`src/rtl/memstage_pkg.sv`:
```
// Shared types for the memory pipeline stage.
// Build option: MISALIGN_TRAP_EN enables the misaligned-access trap.
package memstage_pkg;

   localparam int DATA_W = 64;

   typedef enum logic [1:0] {
      IDLE,
      REQ,
      WAIT_RD
   } state_t;

   typedef struct packed {
      logic              branch;
      logic              mem_read;
      logic              mem_write;
      logic              zero;
      logic [DATA_W-1:0] pc_branch;
      logic [DATA_W-1:0] alu_result;
      logic [DATA_W-1:0] write_data;
   } ex_mem_t;

endpackage

```
`src/rtl/ex_mem_reg.sv`:
```
// EX/MEM pipeline register: loads when not held, keeps payload on bubbles.
module ex_mem_reg
   import memstage_pkg::*;
(
   input  logic    clk,
   input  logic    reset,
   input  logic    hold,
   input  logic    valid_d,
   input  ex_mem_t d,
   output logic    valid_q,
   output ex_mem_t q
);

   always_ff @(posedge clk) begin
      if (!reset) begin
         valid_q <= 1'b0;
         q       <= '0;
      end else if (!hold) begin
         valid_q <= valid_d;
         if (valid_d) q <= d;
      end
   end

endmodule

```
`src/rtl/memory_stage.sv`:
```
// Memory stage: EX/MEM register, data-memory handshake FSM, MEM/WB outputs.
// Build option: MISALIGN_TRAP_EN adds misalign_W and the alignment trap.
module memory_stage
   import memstage_pkg::*;
(
   input  logic              clk,
   input  logic              reset,
   input  logic              valid_E,
   input  logic              Branch_E,
   input  logic              MemRead_E,
   input  logic              MemWrite_E,
   input  logic [DATA_W-1:0] PCBranch_E,
   input  logic [DATA_W-1:0] aluResult_E,
   input  logic [DATA_W-1:0] writeData_E,
   input  logic              zero_E,
   output logic              stall_M,
   output logic              PCSrc_M,
   output logic [DATA_W-1:0] PCBranch_M,
   output logic              dm_req,
   output logic              dm_we,
   output logic [DATA_W-1:0] dm_addr,
   output logic [DATA_W-1:0] dm_wdata,
   input  logic              dm_gnt,
   input  logic              dm_rvalid,
   input  logic [DATA_W-1:0] dm_rdata,
   output logic              valid_W,
   output logic [DATA_W-1:0] readData_W,
   output logic [DATA_W-1:0] aluResult_W
`ifdef MISALIGN_TRAP_EN
   ,
   output logic              misalign_W
`endif
);

   ex_mem_t e_bus;
   ex_mem_t m;
   logic    valid_M;
   state_t  state;
   state_t  state_nx;
   logic    mem_op;
   logic    mis;
   logic    complete;
   logic    rd_done;

   assign e_bus = '{
      branch:     Branch_E,
      mem_read:   MemRead_E,
      mem_write:  MemWrite_E,
      zero:       zero_E,
      pc_branch:  PCBranch_E,
      alu_result: aluResult_E,
      write_data: writeData_E
   };

   ex_mem_reg u_ex_mem (
      .clk     (clk),
      .reset   (reset),
      .hold    (stall_M),
      .valid_d (valid_E),
      .d       (e_bus),
      .valid_q (valid_M),
      .q       (m)
   );

   assign mem_op = valid_M & (m.mem_read | m.mem_write);

`ifdef MISALIGN_TRAP_EN
   assign mis = mem_op & (m.alu_result[2:0] != 3'b000);
`else
   assign mis = 1'b0;
`endif

   always_ff @(posedge clk) begin
      if (!reset) state <= IDLE;
      else        state <= state_nx;
   end

   always_comb begin
      state_nx = state;
      complete = 1'b0;
      rd_done  = 1'b0;
      dm_req   = 1'b0;
      dm_we    = 1'b0;
      dm_addr  = '0;
      dm_wdata = '0;
      unique case (state)
         IDLE: begin
            if (mem_op && !mis) state_nx = REQ;
            else if (valid_M)   complete = 1'b1;
         end
         REQ: begin
            dm_req   = 1'b1;
            dm_we    = m.mem_write;
            dm_addr  = m.alu_result;
            dm_wdata = m.write_data;
            if (dm_gnt) begin
               if (m.mem_write) begin
                  complete = 1'b1;
                  state_nx = IDLE;
               end else if (dm_rvalid) begin
                  complete = 1'b1;
                  rd_done  = 1'b1;
                  state_nx = IDLE;
               end else begin
                  state_nx = WAIT_RD;
               end
            end
         end
         WAIT_RD: begin
            if (dm_rvalid) begin
               complete = 1'b1;
               rd_done  = 1'b1;
               state_nx = IDLE;
            end
         end
         default: state_nx = IDLE;
      endcase
   end

   // Non-memory ops and trapped ops complete in IDLE, so they never stall.
   assign stall_M    = mem_op & ~complete;
   assign PCSrc_M    = valid_M & m.branch & m.zero;
   assign PCBranch_M = m.pc_branch;

   always_ff @(posedge clk) begin
      if (!reset) begin
         valid_W     <= 1'b0;
         readData_W  <= '0;
         aluResult_W <= '0;
      end else begin
         valid_W <= complete;
         if (complete) begin
            aluResult_W <= m.alu_result;
            readData_W  <= rd_done ? dm_rdata : '0;
         end
      end
   end

`ifdef MISALIGN_TRAP_EN
   always_ff @(posedge clk) begin
      if (!reset) misalign_W <= 1'b0;
      else        misalign_W <= complete & mis;
   end
`endif

endmodule

```
`config.mk`:
```
export PLATFORM = asap7
export DESIGN_NAME = memory_stage
export DESIGN_NICKNAME = d
export VERILOG_FILES = /design/src/rtl/memstage_pkg.sv /design/src/rtl/ex_mem_reg.sv /design/src/rtl/memory_stage.sv
export SDC_FILE = /design/constraint.sdc
export NUM_CORES = 1
export LEC_CHECK = 0
export BUFFER_PORTS_ARGS = -buffer_cell BUFx2_ASAP7_75t_R
export CORE_MARGIN = 1.2
export CORE_UTILIZATION = 35
export CORNER = WC
export CTS_BUF_LIST = BUFx4_ASAP7_75t_R
export DETAILED_ROUTE_END_ITERATION = 16
export PLACE_DENSITY = 0.65
export RECOVER_POWER = 50
export SLEW_MARGIN = 25
export SYNTH_ARGS = -nofsm -noshare
export SYNTH_HDL_FRONTEND = slang
export SYNTH_SLANG_ARGS = --single-unit
```
`constraint.sdc`:
```
# times in ps, capacitances in fF
create_clock -name clk -period 538 [get_ports clk]
set_input_delay 26.9 -clock clk [delete_from_list [all_inputs] [get_ports clk]]
set_output_delay 26.9 -clock clk [all_outputs]
set_load 2 [all_outputs]
```
==> impl_metrics.py, run 1 <==
metrics = {
    "sta": {
        "hold_violations": 36,
        "setup_viol": 0,
        "period_needed_ps": 537,
        "final.period_utilization_pct": 99.9,
        "slew_headroom_pct": 24.4,
        "rsz0062_at_grt": "true",
        "tns_ps": 0,
        "hold-worst-slack_ps": -25.0,
        "setup_slack_ps": 0.527,
        "drv_slew": 0,
        "fin_skew_ps": 17.2,
        "fmax_mhz": 1860,
        "worstMarginPinSlew_ps": 242,
    },
    "floorplan": {
        "start_util_pct": 35.6,
        "ios": 590,
        "coreArea_um2": 639,
        "die_w_um": 27.9,
        "die_area_um2": 777,
        "die_y_um": 27.9,
        "rows": 93,
    },
    "synth": {
        "synth.distinct_cells": 21,
        "syn_area_per_cell_um2": 0.117,
        "synthTopCellsByArea": "DFFHQNx1, OA211x2, BUFx2",
        "ys_seq_area_share_pct": 42.1,
        "synth_xor_xnor_area_share_pct": 0,
        "synth_top_area_share_pct": 42.1,
        "synthSimpleGateAreaFrac_pct": 5.51,
        "yosys.area.top_type": "DFFHQNx1",
        "synth-seq-cells": 328,
        "synthCells": 1943,
        "syn_area_um2": 227,
        "synth_comb_area_leader": "compound AO/OA/AOI/OAI gates",
        "synth_fp_nets": 2208,
        "synth_fa_ha_area_share_pct": 0,
        "yosysWarnings": 1,
        "synth_compound_gate_area_share_pct": 27.0,
    },
    "worst_hold_path": {
        "whs_path_depth": 4,
        "min_path_type": "in2reg",
    },
    "worst_setup_path": {
        "cp_max_fo": 32,
        "crit_slowest_cell": "DFFHQNx1",
        "endpoint_kind": "flop",
        "start_kind": "flop",
        "crit_required_ps": 669,
        "worstSetupPathType": "reg2reg",
        "critPathMaxStageDelay_ps": 97,
        "worstPathCellList": "INVx2 -> OA211x2 -> AO211x2 -> BUFx2 -> NAND2x2 -> BUFx12f -> BUFx8 -> OA211x2 -> BUFx2",
        "worstPathArrival_ps": 669,
        "reg2regPathDepth": 9,
    },
    "placement": {
        "dpl.hpwl_mm": 4.37,
        "place_area_um2": 237,
        "gp_congestion": 0.582,
        "numPortBuffers": 589,
        "dpl_worst_slack_ps": 56.1,
    },
    "detailed_routing": {
        "wl_m2_mm": 2.33,
        "firstDrtPassIters": 5,
        "wl_mm": 7.86,
        "wire_per_inst_um": 2.32,
        "via_count": 22700,
        "vias_per_cell": 6.69,
        "dr_wl_m3_mm": 3.84,
        "m4WireLength_mm": 1.15,
        "ant_nets": 0,
        "drc": 0,
        "drt_iter0_markers": 556,
    },
    "cts": {
        "cts-buffers-inserted": 60,
        "clock_sinks": 328,
        "h-tree-depth": 2,
        "clockBufferDepth": 3,
        "clk_latency_ps": 157,
        "clk_pin_slew_worst_paths_ps": 28,
        "cts-root-buf": "BUFx4",
        "cts_tree": "done",
    },
    "cells_and_area": {
        "final_layout_size_suffix_gt1_share_pct": 64.4,
        "fin_nets": 3376,
        "final_cell_area_um2": 324,
        "antenna_cells": 0,
        "syn2layout_area_growth_pct": 42.7,
    },
    "job": {
        "cap_violations": 0,
    },
    "power_and_ir_drop": {
        "power.density_mw_per_mm2": 4440,
        "irDropWorstVdd_v": 0.00182,
        "power.leakage_nw": 4400,
    },
    "grt": {
        "grt_max_degree": 115,
        "grt-ovfl-total": 0,
        "grt_first_pass_wirelength_mm": 9.77,
        "grt_pass1_vias": 18200,
        "track_usage_pct": 9.78,
    },
    "outcome": {
        "violations": "negative hold slack",
        "status": "finished, violations left",
    },
}
## cells by family after synthesis
kind of cell | count (synthesis)
and+or+nand+nor | 142
buffers and inverters | 882
AOI/OAI and AO/OA | 591
DFF | 328
## final timing paths
check | slack, ps | startpoint | endpoint
max | 0.5 | u_ex_mem.q[193] | u_ex_mem.q[40]
min | -25 | aluResult_E[36] | u_ex_mem.q[100]
max reg2reg | 0.5 | u_ex_mem.q[193] | u_ex_mem.q[40]
min reg2reg | 114 | aluResult_W[2] | aluResult_W[2]
## power breakdown
group          internal (mW)  total (mW)  switching, mW
Clock                  0.235       0.450          0.214
Sequential             0.622       0.635         0.0118
Combinational          0.199       0.355          0.153
Total                   1.06        1.44          0.379
## final cells by class
cell class	instances	area, um^2
sequential	328	95.7
timing repair buffer	1656	123
inverter	332	14.7
clock buffer	89	9.08
multi-input combinational	733	74.0
clock inverter	14	0.875
fill	2594	314
tap	233	6.79
## layer usage
metal,GRT usage (%),part of all wire [%],up-vias
M1,-,-,8442
M2,20.2,30,11600
M3,19.3,49,2142
M4,5.17,15,519
M5,3.37,6.8,4
M6,0,0.038,0
M7,0,0,-
## cell usage after synthesis
library cell  number
AND2x2             2
AND3x1           133
AND4x1             1
AO211x2            1
AO21x1           263
AO32x1            64
AOI21x1            1
BUFx2            377
BUFx3            159
BUFx4f            12
BUFx6f             2
DFFHQNx1         328
INVx1            330
INVx2              2
NAND2x1            2
NAND2x2            1
NOR2x1             1
OA211x2          261
OA21x2             1
OR3x1              1
OR5x1              1
## flip-flops by register name (all words and copies together) (netlist names)
signal / count
aluResult_W: 64
readData_W: 64
state: 2
valid_W: 1
u_ex_mem.valid_q: 1
u_ex_mem.q: 196
## worst max-delay path, delay by kind of cell, from the launching register on
family / cells / cell delay, ps
simple gates: 1 / 27
compound gates: 3 / 151
buf+inv: 5 / 208
flops: 1 / 97
## metrics by stage
stage,util [%],hold slack (ps),power [mW],cells
floorplan,-,35.8,0.881,1943
global placement,37.1,63.4,0.891,2241
detailed placement,37.1,63.8,0.894,2241
CTS,44.1,-89.3,1.37,2817
global route,50.8,-43.1,1.48,3385
finish,50.8,-25.0,1.44,3385
## placed cells by master, fill, tap and decap left out
cell type  Yosys  layout
AO32x1        64      64
INVx5          0       1
INVx2          2      12
DFFHQNx3       0       1
OR5x1          1       1
NOR2x1         1       1
AOI21x1        1       1
BUFx5          0       4
AO21x1       263     263
AND3x1       133     132
BUFx3        159       5
DFFHQNx1     328     327
BUFx4f        12       1
BUFx12f        0       1
INVx3          0       4
BUFx4          0      89
OA21x2         1       1
NAND2x2        1       1
NAND2x1        2       2
AND4x1         1       1
AND2x2         2       2
BUFx2        377    1627
BUFx16f        0       2
BUFx8          0       3
INVx1        330     328
BUFx10         0       3
AO211x2        1       1
INVx4          0       1
OR3x1          1       1
AND3x4         0       1
BUFx6f         2      10
OA211x2      261     261
## what timing repair did
action | in CTS | in global routing
hold buffers | 470 | 565
setup buffers | 3 | 1
pin swaps | 1 | 16
setup endpoints to repair | 131 | 161
gates cloned | 0 | 1
endpoints found under the hold margin | 273 | 273
resized for setup | 12 | 21
No activity file was read; power rests on OpenSTA's default activity.
==> inputs of run 2 (changes only) <==
--- a/config.mk
+++ b/config.mk
@@ -6,11 +6,14 @@
 export NUM_CORES = 1
 export LEC_CHECK = 0
 export BUFFER_PORTS_ARGS = -buffer_cell BUFx2_ASAP7_75t_R
+export CORE_ASPECT_RATIO = 0.9
 export CORE_MARGIN = 1.2
 export CORE_UTILIZATION = 35
 export CORNER = WC
 export CTS_BUF_LIST = BUFx4_ASAP7_75t_R
 export DETAILED_ROUTE_END_ITERATION = 16
+export HOLD_SLACK_MARGIN = 8.0
+export MAX_ROUTING_LAYER = M5
 export PLACE_DENSITY = 0.65
 export RECOVER_POWER = 50
 export SLEW_MARGIN = 25
==> run 2 against run 1 <==
The flow finishes with violations (negative hold slack, negative setup slack). Total power decreased by 0.17%. Clock skew decreased by 3.7 ps. Maximum frequency decreased by 0.52%. Combinational power increased by 1%. Die area about the same. Sequential power about the same. Clock power decreased by 2%. Global-route usage increased by 3.2 points. Non-clock buffer count increased by 34. Critical endpoint is now readData_W[30]. Highest routed layer is now M5.
==> impl_metrics.py, run 2 (same netlist as run 1, synthesis figures left out) <==
metrics = {
    "cells_and_area": {
        "antenna_cells": 0,
        "layout_common_cells": "BUFx2, INVx1, DFFHQNx1",
        "largestRegisters": "u_ex_mem.q: 196 flops, aluResult_W: 64 flops, readData_W: 64 flops",
        "fin_nets": 3408,
        "largest_register": "u_ex_mem.q",
        "final_common_cell": "BUFx2",
        "final_core_util_pct": 51.5,
        "largest_register_ffs": 196,
        "final_layout_size_suffix_gt1_share_pct": 64.7,
        "syn2layout_area_growth_pct": 44.2,
        "final_cell_area_um2": 328,
        "fillers": 2693,
    },
    "sta": {
        "slew_headroom_pct": 28.5,
        "rsz0062_at_grt": "true",
        "final.period_utilization_pct": 100,
        "worstMarginPinSlew_ps": 229,
        "fmax_mhz": 1850,
        "tns_ps": -2.30,
        "hold_violations": 51,
        "setup_viol": 1,
        "period_needed_ps": 540,
        "drv_slew": 0,
        "setup_slack_ps": -2.30,
        "hold-worst-slack_ps": -23.8,
        "fin_skew_ps": 13.5,
    },
    "placement": {
        "numPortBuffers": 589,
        "place_area_um2": 237,
        "dpl.hpwl_mm": 4.54,
        "gp_congestion": 0.622,
    },
    "cts": {
        "cts-buffers-inserted": 58,
        "clock_sinks": 328,
        "h-tree-depth": 2,
        "clockBufferDepth": 3,
        "cts-root-buf": "BUFx4",
        "clk_latency_ps": 156,
        "cts_tree": "done",
        "clk_pin_slew_worst_paths_ps": 29,
    },
    "power_and_ir_drop": {
        "combPwrFrac_pct": 25.0,
        "clockPowerShare_pct": 30.8,
        "power.density_mw_per_mm2": 4390,
        "irDropWorstVdd_v": 0.00298,
        "switchingPower_mw": 0.378,
        "p_sw_share_pct": 26.3,
        "report.power.total_mw": 1.44,
        "seqPwrFrac_pct": 44.2,
        "power.leakage_nw": 4540,
        "intPower_mw": 1.05,
    },
    "worst_setup_path": {
        "crit_slowest_cell": "DFFHQNx3",
        "critPathMaxStageDelay_ps": 106,
        "worst-path-buf-inv": 4,
        "crit_required_ps": 672,
        "crit_top_cell": "BUFx2",
        "worstPathCellList": "BUFx12f -> AND4x1 -> AO21x1 -> AND3x1 -> BUFx3 -> AO32x1 -> BUFx2 -> BUFx2",
        "start_kind": "flop",
        "critPathTopFamily": "buffers and inverters",
        "cp_max_fo": 64,
        "endpoint_kind": "flop",
        "worstSetupPathType": "reg2reg",
        "worstPathArrival_ps": 674,
    },
    "grt": {
        "grt-ovfl-total": 0,
        "grt_first_pass_wirelength_mm": 9.99,
        "grt_pass1_vias": 18200,
        "grt_max_degree": 128,
        "track_usage_pct": 13.0,
    },
    "detailed_routing": {
        "wl_mm": 8.16,
        "vias_per_cell": 6.71,
        "drc": 0,
        "drt_iter0_markers": 602,
        "ant_nets": 0,
        "wire_per_inst_um": 2.40,
        "firstDrtPassIters": 4,
        "via_count": 22800,
    },
    "floorplan": {
        "die_w_um": 29.3,
        "rows": 88,
        "die_area_um2": 777,
        "start_util_pct": 35.7,
        "die_y_um": 26.6,
        "coreArea_um2": 636,
        "ios": 590,
    },
    "worst_hold_path": {
        "min_path_type": "in2reg",
    },
    "job": {
        "cap_violations": 0,
    },
    "outcome": {
        "status": "finished, violations left",
        "violations": "negative hold slack, negative setup slack",
    },
}
## run 2: changes by cell type in the layout (fill, tap and decap cells not counted), sizes merged
| cell | delta |
|---|---|
| BUF | +33 |
| INV | -6 |
## run 2: cell type report
class                   count  area (um^2)  area share, %
clock inverters             8        0.510          0.156
multi-input cells         733         73.9           22.6
flip-flops and latches    328         95.7           29.2
well taps                 221         6.44           1.97
inverters                 332         14.6           4.45
repair buffers           1690          128           38.9
clock buffers              88         8.98           2.74
## run 2: path summary, 6_finish.rpt
check	slack (ps)	start	cells past startpoint	to
setup reg to reg	-2	state[1]	8	readData_W[30]
hold reg to reg	114	aluResult_W[2]	2	aluResult_W[2]
setup / recovery	-2	state[1]	8	readData_W[30]
hold / removal	-24	writeData_E[60]	4	u_ex_mem.q[60]
## run 2: per-stage QoR
stage                     cells  setup slack, ps
after floorplan            1943             81.2
after global placement     2242             50.8
after detailed placement   2242             47.7
after CTS                  2808            -7.06
after global routing       3400            -9.79
final                      3400            -2.30
## run 2: routing by layer
metal  wire length (um)  vias to the layer above  GRT usage (%)
M7                    0                        -              -
M6                    0                        0              -
M5                  530                        0           4.27
M4                 1050                      526           5.02
M3                 4030                     2060           19.2
M2                 2550                    11700           20.5
M1                    -                     8501              -
## run 2: power groups by stage
stage	Combinational [mW]	Sequential (mW)	Clock [mW]
4_1_cts	0.288	0.634	0.439
3_3_place_gp	0.240	0.653	0
3_5_place_dp	0.242	0.653	0
2_1_floorplan	0.229	0.652	0
5_1_grt	0.374	0.636	0.466
6_report	0.360	0.635	0.443
## run 2: repair_timing
item / 4_1_cts / 5_1_grt
cloned: 0 / 8
gates resized for setup: 8 / 19
pin swaps: 0 / 7
hold buffers: 469 / 568
setup buffers: 2 / 10
setup endpoints to repair: 128 / 125
hold endpoints to repair: 279 / 279
## run 2: tightest hold or removal path, cell delays in order
cell     delay (ps)
BUFx2            24
BUFx2            27
BUFx2            27
OA211x2          46
